--- src/rtl/clock_divider_prog.sv ---
// Programmable glitch-free integer clock divider. Ratio changes and start/stop
// are deferred to period boundaries so clk_out never carries a runt pulse.
module clock_divider_prog #(
   parameter int WIDTH       = 8,
   parameter int DEFAULT_DIV = 4
) (
   input  logic             clk_in,
   input  logic             rst_n,
   input  logic             en,
   input  logic [WIDTH-1:0] div_ratio,
   input  logic             div_load,
   output logic             div_ack,
   output logic             clk_out,
   output logic             running
);

   typedef enum logic [1:0] {IDLE, HIGH, LOW} state_e;

   localparam logic [WIDTH:0]   ONE_W = 1;
   localparam logic [WIDTH-1:0] ONE   = 1;
   localparam logic [WIDTH-1:0] TWO   = 2;
   localparam logic [WIDTH-1:0] DEF   = WIDTH'(DEFAULT_DIV);

   state_e           state_q, state_d;
   logic [WIDTH-1:0] cnt_q, cnt_d;
   logic [WIDTH-1:0] active_q, active_d;
   logic [WIDTH-1:0] pending_q, pending_d;
   logic             pending_vld_q, pending_vld_d;
   logic             clk_out_q, clk_out_d;
   logic             div_ack_q, div_ack_d;
   logic             running_q, running_d;

   logic [WIDTH-1:0] hi_last, lo_last, ratio_clamped;
   logic             boundary;

   // HIGH lasts ceil(N/2) cycles, LOW floor(N/2); widen before +1 so N=2**WIDTH-1 is safe.
   assign hi_last       = WIDTH'(({1'b0, active_q} + ONE_W) >> 1) - ONE;
   assign lo_last       = (active_q >> 1) - ONE;
   assign ratio_clamped = (div_ratio < TWO) ? TWO : div_ratio;

   always_comb begin
      state_d       = state_q;
      cnt_d         = cnt_q;
      active_d      = active_q;
      pending_d     = pending_q;
      pending_vld_d = pending_vld_q;
      div_ack_d     = 1'b0;
      boundary      = 1'b0;

      case (state_q)
         IDLE: begin
            boundary = 1'b1;
            if (en) begin
               state_d = HIGH;
               cnt_d   = '0;
            end
         end
         HIGH: begin
            if (cnt_q == hi_last) begin
               state_d = LOW;
               cnt_d   = '0;
            end else begin
               cnt_d = cnt_q + ONE;
            end
         end
         LOW: begin
            if (cnt_q == lo_last) begin
               boundary = 1'b1;
               state_d  = en ? HIGH : IDLE;
               cnt_d    = '0;
            end else begin
               cnt_d = cnt_q + ONE;
            end
         end
         default: state_d = IDLE;
      endcase

      // A load coinciding with a boundary wins over applying the older pending value.
      if (div_load) begin
         pending_d     = ratio_clamped;
         pending_vld_d = 1'b1;
      end else if (boundary && pending_vld_q) begin
         active_d      = pending_q;
         pending_vld_d = 1'b0;
         div_ack_d     = 1'b1;
      end

      clk_out_d = (state_d == HIGH);
      running_d = (state_d != IDLE);
   end

   always_ff @(posedge clk_in or negedge rst_n) begin
      if (!rst_n) begin
         state_q       <= IDLE;
         cnt_q         <= '0;
         active_q      <= DEF;
         pending_q     <= DEF;
         pending_vld_q <= 1'b0;
         clk_out_q     <= 1'b0;
         div_ack_q     <= 1'b0;
         running_q     <= 1'b0;
      end else begin
         state_q       <= state_d;
         cnt_q         <= cnt_d;
         active_q      <= active_d;
         pending_q     <= pending_d;
         pending_vld_q <= pending_vld_d;
         clk_out_q     <= clk_out_d;
         div_ack_q     <= div_ack_d;
         running_q     <= running_d;
      end
   end

   assign clk_out = clk_out_q;
   assign div_ack = div_ack_q;
   assign running = running_q;

endmodule

--- config.mk ---
export PLATFORM = asap7
export DESIGN_NAME = clock_divider_prog
export DESIGN_NICKNAME = d
export VERILOG_FILES = /design/src/rtl/clock_divider_prog.sv
export SDC_FILE = /design/constraint.sdc
export NUM_CORES = 1
export LEC_CHECK = 0
export ABC_AREA = 1
export BUFFER_PORTS_ARGS = -buffer_cell BUFx2_ASAP7_75t_R
export CAP_MARGIN = 20
export CORE_UTILIZATION = 40
export CORNER = TC
export CTS_CLUSTER_SIZE = 16
export DETAILED_ROUTE_END_ITERATION = 6
export PLACE_DENSITY = 0.66
export SLEW_MARGIN = 15
export SYNTH_ARGS = -nofsm -noshare
export SYNTH_HDL_FRONTEND = slang
export SYNTH_SLANG_ARGS = --single-unit
--- constraint.sdc ---
# times in ps, capacitances in fF
create_clock -name clk_in -period 470 [get_ports clk_in]
set_input_delay 47 -clock clk_in [delete_from_list [all_inputs] [get_ports clk_in]]
set_output_delay 47 -clock clk_in [all_outputs]
set_load 0.5 [all_outputs]
Word level (Yosys, flattened, before mapping)

Index checks and enable logic that the tools add are counted.

Magnitude comparators: 1
$add $sub $neg: 4
Shift operators: 0
Muxes and demuxes: 16
Bitwise gates (word level): 1
Eq/ne operators: 6
Reduce and logical (&&, ||, !) cells: 7
$mul: 0
Div/mod/pow operators: 0

Operator list:

| kind                | count |
|---|---|
| $mux 8              | 4 |
| $pmux 8 s3          | 1 |
| $eq 8x8->1          | 2 |
| $add 8x1->9 const B | 1 |
| $add 8x1->8 const B | 1 |
| $lt 8x2->1 const B  | 1 |
| $sub 7x1->8 const B | 1 |
| $sub 8x1->8 const B | 1 |
| $mux 1              | 6 |
| $mux 2              | 3 |
| $pmux 2 s3          | 1 |
| $eq 2x1->1 const B  | 2 |
| $reduce_and 2->1    | 2 |
| $reduce_bool 2->1   | 2 |
| $reduce_bool 3->1   | 1 |
| $eq 2x2->1 const B  | 1 |
| $logic_not 2->1     | 1 |
| $ne 2x2->1 const B  | 1 |
| $pmux 1 s2          | 1 |
| $logic_and 1x1->1   | 1 |
| $not 1->1           | 1 |

Memories kept: 0
Bits in registers: 30
Input port bits: 12
Bits in read-only memories: 0
Latch bits: 0
Logic and storage cells: 43
Output and inout bits: 3
RAM bits: 0

Longest topological paths before layout

Gate-level depths: netlist of the first run.

Depth in word-level cells: 7
Gate-level depth with buffers: 13
Mapped depth without buffers: 12

Least setup slack after synthesis of the first run

Ideal clock, no wire load.

Path kind: register to register
From: register active_q[4]
To: register cnt_q[0]
Setup slack: 129.1 ps
Data required time: 443.2 ps
Arrival: 314.1 ps
Setup time: 26.8 ps
Cell stages (with the launch flop): 10
Clock period less this slack: 340.9 ps
Buffers on the path: 0
Path through: DFFASRHQNx1 INVx1 NOR3x2 NAND3x2 XNOR2x2 NAND2x1 NOR2x1 AOI21x1 NOR2x2 OAI21x1

Longest elaborated chain between the ends: 5
Elaborated cells on any way between the ends: 8
Those cells by class: add/sub (3); eq/ne (2); mux (3)

RTL lines:

| item                   | line | RTL |
|---|---|---|
| start, declared        | 26   | `logic [WIDTH-1:0] active_q, active_d;` |
| start signal, assigned | 105  | `active_q <= active_d;` |
| $add 8x1->9            | 37   | `assign hi_last = WIDTH'(({1'b0, active_q} + ONE_W) >> 1) - ONE;` |
| $sub 8x1->8            | 37   |  |
| $eq 8x8->1             | 59   | `if (cnt_q == hi_last) begin` |
| $mux 8                 | 59   |  |
| $pmux 8 s3 (*)         | 50   | `case (state_q)` |
| end signal, assigned   | 104  | `cnt_q <= cnt_d;` |
| end, declared          | 25   | `logic [WIDTH-1:0] cnt_q, cnt_d;` |

Mark *: on every way between the ends. The rest lies on a longest branch, timed or not.
A chain may end at the register's enable or synchronous reset.

Worst setup path in the final report of the first run

From: register active_q[2]
To: register active_q[4]

Longest elaborated chain between the ends: 6

RTL lines:

| item                              | line | RTL |
|---|---|---|
| $sub 7x1->8                       | 38   | `assign lo_last = (active_q >> 1) - ONE;` |
| $eq 8x8->1                        | 67   | `if (cnt_q == lo_last) begin` |
| $mux 1                            | 67   |  |
| $pmux 1 s2                        | 50   |  |
| $logic_and 1x1->1                 | 82   | `end else if (boundary && pending_vld_q) begin` |
| $reduce_and 2->1 (no source line) | -    |  |

No other way between the ends.

==> PnR_summary.wiki, run 1 <==
{| class="wikitable"
! Metric !! Value
|-
| Number of routed nets with antenna violations || 0
|-
| Outcome || completed
|-
| Area growth from synthesis to layout || 10.9%
|-
| Synth cell count leaders || INVx1 (39), NOR2x1 (34), DFFASRHQNx1 (29), OAI21x1 (28), NAND2x1 (23)
|-
| Die W || 11.3 um
|-
| First-pass GRT wire length || 941 um
|-
| Finish-stage setup viols || 0
|-
| Mean routed wirelength per cell || 1.46 um
|-
| Hold Fails Final Rpt || 0
|-
| Filler cell count in the final layout || 481
|-
| Master cell of the clock root buffer || BUFx2
|-
| Number of global-route vias before repair || 2,143
|-
| Vias per cell || 5.80
|-
| Detailed-route DRC error count || 0
|-
| CTS tree || done
|-
| Maxcap violations || 0
|-
| Series of cell instances along the critical path || NAND2x2 > NOR3x1 > NAND2x1 > OAI21x1 > NOR3x1 > NAND3x1 > AOI21x1 > NAND3x1 > NAND2x2
|-
| Largest net degree at the start of global routing || 30
|-
| Setup clock skew after layout || 4.72 ps
|-
| Startpoint type of the worst setup path || flip-flop
|-
| Post-CTS Setup Bufs || 0
|-
| Leading area contributor after synthesis || DFFASRHQNx1
|-
| Overflow after GRT || 0
|-
| Number of library cell types mapped by synthesis || 28
|-
| Cell with the most instances after synthesis || INVx1
|-
| Pins over their slew limit || 0
|-
| DP Wirelength || 432 um
|-
| Global-route total usage across every layer || 5.75%
|-
| Synth top area share || 31.9%
|-
| Actual transition at the worst max-transition pin || 137 ps
|-
| Boundary pin count || 15
|-
| Reg2reg setup slack || 70 ps
|-
| Classification of the worst-slack hold path || in -> reg
|-
| Achievable Freq || 2500 MHz
|-
| Fraction of final layout cells with drive strength greater than 1 || 22.2%
|-
| Gate count of the mapped netlist || 262
|-
| Number of warnings reported in the yosys synthesis log || 1
|-
| Drt first-iter violations || 25
|-
| Total Nets Final || 313
|-
| Height of the die || 11.3 um
|-
| Worst ir drop on vdd || 2.66 mV
|-
| Last weighted congestion value of the routability-driven placer || 0.540
|-
| Logic depth of the worst register-to-register path || 9
|-
| Worst hold path endpoint || pending_q[2]$_DFFE_PN1P_
|-
| Post-route worst hold slack || 12.4 ps
|-
| Deepest level of the CTS H-tree || 2
|-
| Sinks on Clock Net || 29
|-
| Leading register cell type out of synthesis || DFFASRHQNx1
|-
| Top cell family by delay on the critical path || simple AND/OR/NAND/NOR gates
|-
| DRT Wirelength || 541 um
|-
| Cell types with the largest area share after synthesis || DFFASRHQNx1 (32%), OAI21x1 (9.5%), NOR2x1 (8.6%), NAND2x1 (5.8%), NAND2x2 (5.1%)
|-
| Post-Synthesis Cell Area || 34.5 sq um
|-
| Area inside the core boundary || 84.8 sq um
|-
| Worst relative slew slack || 57.3%
|-
| Number of buffers on the longest clock path || 2
|-
| Beginning of the worst register-to-register path || active_q[2]$_DFFE_PN1P_
|-
| Slowest cell on crit path || DFFASRHQNx1
|-
| Final instance area || 38.3 sq um
|-
| Clock Pin Slew Worst Setup and Hold Paths || 31 ps
|-
| Worst path bufs/invs || 0
|-
| R2r endpoint || active_q[4]$_DFFE_PN0P_
|-
| RSZ-0062 raised after global routing || no
|-
| Delay of the slowest cell on the worst path || 112 ps
|-
| Inserted Clock Buffers || 5
|-
| Clock latency reported for the late side of the worst-skew pair || 51 ps
|-
| Arrival time worst endpoint || 433 ps
|-
| Mean post-synth cell area || 0.132 sq um
|-
| Asr flop ratio synth || 100%
|-
| FP Rows || 34
|-
| Total of cells resized after clock tree synthesis || 0
|-
| Final TNS setup || 0 ps
|-
| Critical path capture point type || flip-flop
|-
| Period utilisation layout || 85.1%
|-
| Fin crit period || 400 ps
|-
| Power density cells || 12,300 nW/um^2
|-
| Total via count in the routed design || 2,147
|-
| Effective utilization at floorplan || 40.7%
|-
| Max FO, Critical Path || 10
|-
| Die Footprint || 127 sq um
|-
| Sequential cell area fraction in the yosys report || 31.9%
|-
| Min-Delay Startpoint || div_ratio[2]
|-
| 1st-pass router iterations || 2
|-
| Required time of the critical path || 503 ps
|-
| Port Buf Inserts || 14
|-
| Critical path start-end classification || reg -> reg
|-
| #FFs+latches synth || 29
|-
| Cts hold-fix bufs || 0
|-
| Antenna diode instance count || 0
|-
| Cell leakage power || 0.0240 uW
|-
| Instance area at placement || 37.6 sq um
|-
| Hold Path Stages || 2
|}
[power by group]
group	switching [uW]	internal, uW	leakage (uW)
combinational	179	119	0.0184
sequential	38.7	87.7	0.00480
clock	27.9	19.8	0.000759
total	245	227	0.0240
[per-layer routing]
layer / GRT usage (%) / vias to the layer above / part of all wire [%] / routed length (um)
M7: 0 / - / 0 / 0
M6: 0 / 0 / 0 / 0
M5: 1.88 / 0 / 3.0 / 16
M4: 1.49 / 16 / 4.1 / 22
M3: 11.7 / 54 / 51 / 276
M2: 12.9 / 1209 / 42 / 226
M1: - / 868 / - / -
[flip-flops by register name, summed over array words and instances, names as in the netlist]
signal	flops
active_q	8
cnt_q	8
pending_q	8
clk_out	1
div_ack	1
pending_vld_q	1
running	1
state_q	1
[kinds of logic after synthesis]
group,Yosys count,synth area share [%]
AO/OA/AOI/OAI,54,17.3
flip-flops,29,31.9
XOR/XNOR,14,6.51
other,1,0.127
buffers and inverters,53,9.00
AND/OR/NAND/NOR,111,35.2
[worst max path at each step]
stage	startpoint	to	slack, ps	cells past startpoint
6_report	active_q[2]$_DFFE_PN1P_	active_q[4]$_DFFE_PN0P_	70	9
5_1_grt	active_q[2]$_DFFE_PN1P_	active_q[6]$_DFFE_PN0P_	51	9
4_1_cts	active_q[2]$_DFFE_PN1P_	active_q[6]$_DFFE_PN0P_	67	9
3_5_place_dp	active_q[2]$_DFFE_PN1P_	active_q[6]$_DFFE_PN0P_	72	9
3_3_place_gp	active_q[2]$_DFFE_PN1P_	active_q[6]$_DFFE_PN0P_	78	9
2_1_floorplan	active_q[4]$_DFFE_PN0P_	cnt_q[0]$_DFFE_PN0P_	129	9
[metrics by stage]
step	utilization [%]	power, uW	cells	setup WS [ps]
6_report	45.1	472	370	70.0
5_1_grt	45.1	494	370	50.6
4_1_cts	45.1	476	370	67.5
3_5_place_dp	44.3	428	362	72.3
3_3_place_gp	44.3	426	362	77.8
2_1_floorplan	-	415	290	129
[placed cells by master (no fill, tap or decap), types with 9 or more instances in the layout]
cell type	count
NAND2x2	12
TIEHIx1	29
NAND2x1	23
AO21x1	9
OR3x1	9
INVx1	39
DFFASRHQNx1	29
OAI21x1	28
BUFx2	19
NAND3x1	10
AOI21x1	13
XOR2x2	10
NOR2x1	34
[layout make-up]
type / instances / area (sq um) / area share (%)
Timing Repair Buffer: 14 / 1.02 / 2.67
Sequential cell: 29 / 11.0 / 28.7
Inverter: 43 / 1.94 / 5.07
Multi-Input combinational cell: 179 / 20.4 / 53.2
Clock inverter: 2 / 0.160 / 0.419
Tap cell: 68 / 1.98 / 5.18
Tie cell: 29 / 1.27 / 3.31
Clock buffer: 6 / 0.539 / 1.41
No activity file was read; power rests on OpenSTA's default activity.
==> run 2: changes to the inputs <==
--- a/config.mk
+++ b/config.mk
@@ -8,11 +8,11 @@
 export ABC_AREA = 1
 export BUFFER_PORTS_ARGS = -buffer_cell BUFx2_ASAP7_75t_R
 export CAP_MARGIN = 20
-export CORE_UTILIZATION = 40
+export CORE_UTILIZATION = 50
 export CORNER = TC
 export CTS_CLUSTER_SIZE = 16
 export DETAILED_ROUTE_END_ITERATION = 6
-export PLACE_DENSITY = 0.66
+export PLACE_DENSITY = 0.77
 export SLEW_MARGIN = 15
 export SYNTH_ARGS = -nofsm -noshare
 export SYNTH_HDL_FRONTEND = slang
==> run 2 against run 1 <==
Against the previous run: register-to-register slack improved by 6 ps; clock skew increased by 0.18 ps; critical path depth did not move; non-clock buffer count stayed put; final cell count down 2.2%; first-iteration DRC count down 32%; routed wire length decreased by 3.7%; largest power group unchanged; highest routed layer unchanged; count of clock-buffer cells in the layout stayed put; sequential power about the same; sequential share of layout area rose by 0.18 points; total power about the same; design area decreased by 0.61%.
==> PnR_summary.wiki, run 2 (synthesis gave the netlist of run 1 again) <==
{| class="wikitable"
! Metric !! Value
|-
| Outcome || completed
|-
| Effective utilization at floorplan || 51.6%
|-
| Worst ir drop on vdd || 3.06 mV
|-
| Master cell of the clock root buffer || BUFx2
|-
| Worst hold path endpoint || pending_q[4]$_DFFE_PN0P_
|-
| Maxcap violations || 0
|-
| Post-route worst hold slack || 11.4 ps
|-
| Final TNS setup || 0 ps
|-
| DRT Wirelength || 521 um
|-
| Largest registers ranked by flip-flop count || active_q: 8 flops, cnt_q: 8 flops, pending_q: 8 flops
|-
| Total of cells resized after clock tree synthesis || 0
|-
| FP Rows || 30
|-
| Boundary pin count || 15
|-
| Slowest cell on crit path || DFFASRHQNx1
|-
| Power density cells || 12,400 nW/um^2
|-
| Largest net degree at the start of global routing || 30
|-
| Number of cells after detailed placement || 354
|-
| Pins over their slew limit || 0
|-
| Post-CTS Setup Bufs || 0
|-
| Beginning of the worst register-to-register path || active_q[2]$_DFFE_PN1P_
|-
| Setup clock skew after layout || 4.90 ps
|-
| Die W || 10.3 um
|-
| Port Buf Inserts || 14
|-
| Required time of the critical path || 504 ps
|-
| Cell leakage power || 0.0240 uW
|-
| Hold Fails Final Rpt || 0
|-
| Total Nets Final || 313
|-
| Classification of the worst-slack hold path || in -> reg
|-
| Height of the die || 10.3 um
|-
| Number of global-route vias before repair || 2,093
|-
| R2r endpoint || active_q[4]$_DFFE_PN0P_
|-
| Critical path capture point type || flip-flop
|-
| Series of cell instances along the critical path || NAND2x2 > NOR3x1 > NAND2x1 > OAI21x1 > NOR3x1 > NAND3x1 > AOI21x1 > NAND3x1 > NAND2x2
|-
| Detailed-route DRC error count || 0
|-
| Achievable Freq || 2530 MHz
|-
| 1st-pass router iterations || 3
|-
| Die Footprint || 106 sq um
|-
| Arrival time worst endpoint || 429 ps
|-
| Reg2reg setup slack || 76 ps
|-
| Post-route non-filler standard cell count || 362
|-
| Last weighted congestion value of the routability-driven placer || 0.516
|-
| CTS tree || done
|-
| Final instance area || 38.0 sq um
|-
| Sinks on Clock Net || 29
|-
| Fin crit period || 394 ps
|-
| Period utilisation layout || 83.9%
|-
| Startpoint type of the worst setup path || flip-flop
|-
| Hold Path Stages || 2
|-
| Area inside the core boundary || 66.9 sq um
|-
| Cts hold-fix bufs || 0
|-
| Total via count in the routed design || 2,143
|-
| Drt first-iter violations || 17
|-
| RSZ-0062 raised after global routing || no
|-
| Area growth from synthesis to layout || 10.2%
|-
| Finish-stage setup viols || 0
|-
| Antenna diode instance count || 0
|-
| Most common cell after layout, fill and taps aside || INVx1
|-
| Worst relative slew slack || 57.5%
|-
| Fraction of final layout cells with drive strength greater than 1 || 22.2%
|-
| DP Wirelength || 424 um
|-
| Number of buffers on the longest clock path || 2
|-
| Inserted Clock Buffers || 5
|-
| Max FO, Critical Path || 10
|-
| Deepest level of the CTS H-tree || 2
|-
| Critical path start-end classification || reg -> reg
|-
| Mean routed wirelength per cell || 1.44 um
|-
| Actual transition at the worst max-transition pin || 136 ps
|-
| Overflow after GRT || 0
|-
| Delay of the slowest cell on the worst path || 111 ps
|-
| Instance area at placement || 37.3 sq um
|-
| Commonest non-fill, non-tap cells in the layout || INVx1 (39), NOR2x1 (34), DFFASRHQNx1 (29), TIEHIx1 (29), OAI21x1 (28)
|-
| Vias per cell || 5.92
|-
| Min-Delay Startpoint || div_ratio[4]
|-
| Clock latency reported for the late side of the worst-skew pair || 52 ps
|-
| First-pass GRT wire length || 922 um
|-
| Logic depth of the worst register-to-register path || 9
|-
| Global-route total usage across every layer || 6.54%
|-
| Clock Pin Slew Worst Setup and Hold Paths || 32 ps
|-
| Number of routed nets with antenna violations || 0
|-
| Worst setup slack before clock tree synthesis || 74.0 ps
|-
| Worst setup margin || 75.5 ps
|}
run 2: layer usage:
layer,global-route usage [%],vias to the layer above,wire [um]
M4,1.80,16,34
M5,2.41,0,18
M7,0,-,0
M6,0,0,0
M2,14.6,1171,203
M3,13.0,88,264
M1,-,868,-
run 2: worst max path at each step:
stage / startpoint / to / slack [ps] / depth (start not counted)
finish: active_q[2]$_DFFE_PN1P_ / active_q[4]$_DFFE_PN0P_ / 76 / 9
global route: active_q[2]$_DFFE_PN1P_ / active_q[4]$_DFFE_PN0P_ / 57 / 9
CTS: active_q[2]$_DFFE_PN1P_ / active_q[7]$_DFFE_PN0P_ / 74 / 9
detailed placement: active_q[2]$_DFFE_PN1P_ / active_q[2]$_DFFE_PN1P_ / 74 / 9
global placement: active_q[1]$_DFFE_PN0P_ / active_q[6]$_DFFE_PN0P_ / 78 / 9
floorplan: active_q[4]$_DFFE_PN0P_ / cnt_q[0]$_DFFE_PN0P_ / 129 / 9
run 2: worst max-delay path, delay by kind of cell (launching register included):
kind               cells  cell delay (ps)
and+or+nand+nor        7              183
DFF                    1              111
AOI/OAI and AO/OA      2               78
run 2: cell type report:
cell class / instances / area [sq um]
clock buffers: 6 / 0.539
fillers: 366 / 28.9
clock inverters: 2 / 0.160
multi-input cells: 179 / 20.4
repair buffers: 14 / 1.02
tie cells: 29 / 1.27
inverters: 43 / 1.94
well taps: 60 / 1.75
flip-flops and latches: 29 / 11.0
run 2: power by group:
part	total, uW	switching (uW)	internal [uW]
clock network	47.8	28.0	19.8
logic	298	179	119
registers	127	38.9	87.7
run 2: through the flow:
stage / total power, uW / util (%)
floorplan: 415 / -
global placement: 424 / 55.8
detailed placement: 428 / 55.8
CTS: 475 / 56.8
global route: 494 / 56.8
finish: 473 / 56.8
==> run 3: changes to the inputs <==
==> constraint.sdc (replaced) <==
# times in ps, capacitances in fF
create_clock -name clk_in -period 365 [get_ports clk_in]
set_input_delay 36.5 -clock clk_in [delete_from_list [all_inputs] [get_ports clk_in]]
set_output_delay 36.5 -clock clk_in [all_outputs]
set_load 0.5 [all_outputs]
==> run 3 against run 2 <==
Against the previous run: final cell count rose by 4.4%; clock skew rose by 0.41 ps; combinational power rose by 46%; die area did not move; routed wire length rose by 7.5%; critical path type unchanged; largest cell class unchanged; largest power group unchanged.
==> PnR_summary.wiki, run 3 (synthesis gave the netlist of run 1 again) <==
{| class="wikitable"
! Metric !! Value
|-
| Die Footprint || 106 sq um
|-
| DRT Wirelength || 560 um
|-
| Total via count in the routed design || 2,212
|-
| Number of global-route vias before repair || 2,197
|-
| Pins over their slew limit || 0
|-
| Height of the die || 10.3 um
|-
| Max FO, Critical Path || 10
|-
| Antenna diode instance count || 0
|-
| Clock latency reported for the late side of the worst-skew pair || 52 ps
|-
| Wire length on M4 || 27 um
|-
| Final TNS setup || 0 ps
|-
| Finish-stage setup viols || 0
|-
| Logic depth of the worst register-to-register path || 10
|-
| Reg2reg setup slack || 11 ps
|-
| Master cell of the clock root buffer || BUFx2
|-
| Classification of the worst-slack hold path || in -> async
|-
| Worst ir drop on vdd || 4.24 mV
|-
| CTS tree || done
|-
| Critical path start-end classification || reg -> reg
|-
| Period utilisation layout || 97.1%
|-
| Instance area at placement || 38.2 sq um
|-
| Slowest cell on crit path || DFFASRHQNx1
|-
| Power density cells || 16,200 nW/um^2
|-
| Fin crit period || 354 ps
|-
| Last weighted congestion value of the routability-driven placer || 0.525
|-
| Startpoint type of the worst setup path || flip-flop
|-
| Hold Fails Final Rpt || 0
|-
| Inserted Clock Buffers || 5
|-
| Detailed-route DRC error count || 0
|-
| Arrival time worst endpoint || 388 ps
|-
| Number of buffers on the longest clock path || 2
|-
| Deepest level of the CTS H-tree || 2
|-
| Largest net degree at the start of global routing || 30
|-
| R2r endpoint || active_q[3]$_DFFE_PN0P_
|-
| Area inside the core boundary || 66.9 sq um
|-
| Port Buf Inserts || 14
|-
| Top cell family by delay on the critical path || simple AND/OR/NAND/NOR gates
|-
| Clock Pin Slew Worst Setup and Hold Paths || 33 ps
|-
| Delay of the slowest cell on the worst path || 66 ps
|-
| 1st-pass router iterations || 2
|-
| First-pass GRT wire length || 949 um
|-
| Outcome || completed
|-
| Effective utilization at floorplan || 51.6%
|-
| Die W || 10.3 um
|-
| M2 WL || 216 um
|-
| Maxcap violations || 0
|-
| Worst relative slew slack || 56.0%
|-
| Final instance area || 39.6 sq um
|-
| Total Nets Final || 329
|-
| Sinks on Clock Net || 29
|-
| Largest registers ranked by flip-flop count || active_q: 8 flops, cnt_q: 8 flops, pending_q: 8 flops
|-
| Fraction of final layout cells with drive strength greater than 1 || 26.1%
|-
| M3 wire len || 303 um
|-
| Overflow after GRT || 0
|-
| Series of cell instances along the critical path || BUFx6f > NAND2x2 > NOR3x1 > NAND2x1 > XOR2x2 > NAND2x1 > NOR3x1 > OAI21x1 > OAI21x1 > NAND2x2
|-
| Crit path to || active_q[3]$_DFFE_PN0P_
|-
| Cell leakage power || 0.0261 uW
|-
| Number of routed nets with antenna violations || 0
|-
| Vias per cell || 5.85
|-
| Global-route total usage across every layer || 6.71%
|-
| Launching element of the worst setup path || active_q[2]$_DFFE_PN1P_
|-
| RSZ-0062 raised after global routing || no
|-
| Total of cells resized after clock tree synthesis || 0
|-
| Boundary pin count || 15
|-
| Mean routed wirelength per cell || 1.48 um
|-
| Required time of the critical path || 398 ps
|-
| Critical path capture point type || flip-flop
|-
| Commonest non-fill, non-tap cells in the layout || INVx1 (39), NOR2x1 (34), DFFASRHQNx1 (29), TIEHIx1 (29), OAI21x1 (28)
|-
| FP Rows || 30
|-
| Worst path bufs/invs || 1
|-
| Drt first-iter violations || 51
|-
| Actual transition at the worst max-transition pin || 141 ps
|-
| Beginning of the worst register-to-register path || active_q[2]$_DFFE_PN1P_
|-
| Most common cell after layout, fill and taps aside || INVx1
|-
| Setup clock skew after layout || 5.31 ps
|-
| Area growth from synthesis to layout || 14.6%
|-
| Instance count on the critical path || 10
|-
| Achievable Freq || 2820 MHz
|-
| DP Wirelength || 436 um
|}
-- run 3: cell count changes in the layout (fill, tap and decap cells not counted) --
cell	before	now
BUFx2	19	23
BUFx3	0	9
BUFx6f	0	3
-- run 3: worst min-delay path by stage --
stage / endpoint / slack (ps) / cells past startpoint
floorplan: active_q[2]$_DFFE_PN1P_ / 10 / 0
global placement: pending_vld_q$_DFFE_PN0P_ / 59 / 1
detailed placement: pending_vld_q$_DFFE_PN0P_ / 60 / 1
CTS: pending_q[2]$_DFFE_PN1P_ / 0.8 / 2
global route: pending_q[7]$_DFFE_PN0P_ / 0.4 / 2
finish: cnt_q[0]$_DFFE_PN0P_ / 1 / 1
-- run 3: final cells by class --
class                           count  area [sq um]
Tap cell                           60          1.75
Timing Repair Buffer               30          2.54
Sequential cell                    29          11.0
Tie cell                           29          1.27
Clock buffer                        6         0.539
Multi-Input combinational cell    179          20.4
Clock inverter                      2         0.160
Inverter                           43          1.94
Fill cell                         360          27.4
-- run 3: worst reg2reg max path, delay by kind of cell (launching register included) --
kind                   cells  stage delay, ps
buffers and inverters      1              29
AND/OR/NAND/NOR            6             132
flip-flops                 1              66
XOR/XNOR                   1              31
AO/OA/AOI/OAI              2              79
-- run 3: report_power, final --
group          internal, uW  total [uW]  leakage, uW  switching [uW]
combinational           177         436       0.0205             259
clock                  25.5        62.5     0.000759            37.0
sequential              113         141      0.00480            27.9
total                   316         640       0.0261             324
-- run 3: routing by layer --
layer | share of wire, % | global-route usage, % | vias to the layer above
M7 | 0 | 0 | -
M5 | 2.3 | 1.79 | 0
M2 | 39 | 14.2 | 1219
M1 | - | - | 900
M4 | 4.8 | 1.65 | 16
M6 | 0 | 0 | 0
M3 | 54 | 14.6 | 77
-- run 3: timing repair --
action,4_1_cts,5_1_grt
hold buffers,0,4
setup buffers,0,3
endpoints found under the setup margin,0,16
hold endpoints to repair,0,4
-- run 3: through the flow --
stage / std cells / total power, uW / hold slack (ps) / setup WS, ps / utilization [%]
3_3_place_gp: 363 / 566 / 58.6 / 10.8 / 57.1
2_1_floorplan: 290 / 535 / 9.83 / 24.1 / -
3_5_place_dp: 363 / 571 / 59.7 / 1.46 / 57.1
6_report: 378 / 640 / 1.39 / 10.6 / 59.1
4_1_cts: 371 / 633 / 0.792 / 0.878 / 58.2
5_1_grt: 378 / 665 / 0.392 / 1.39 / 59.1
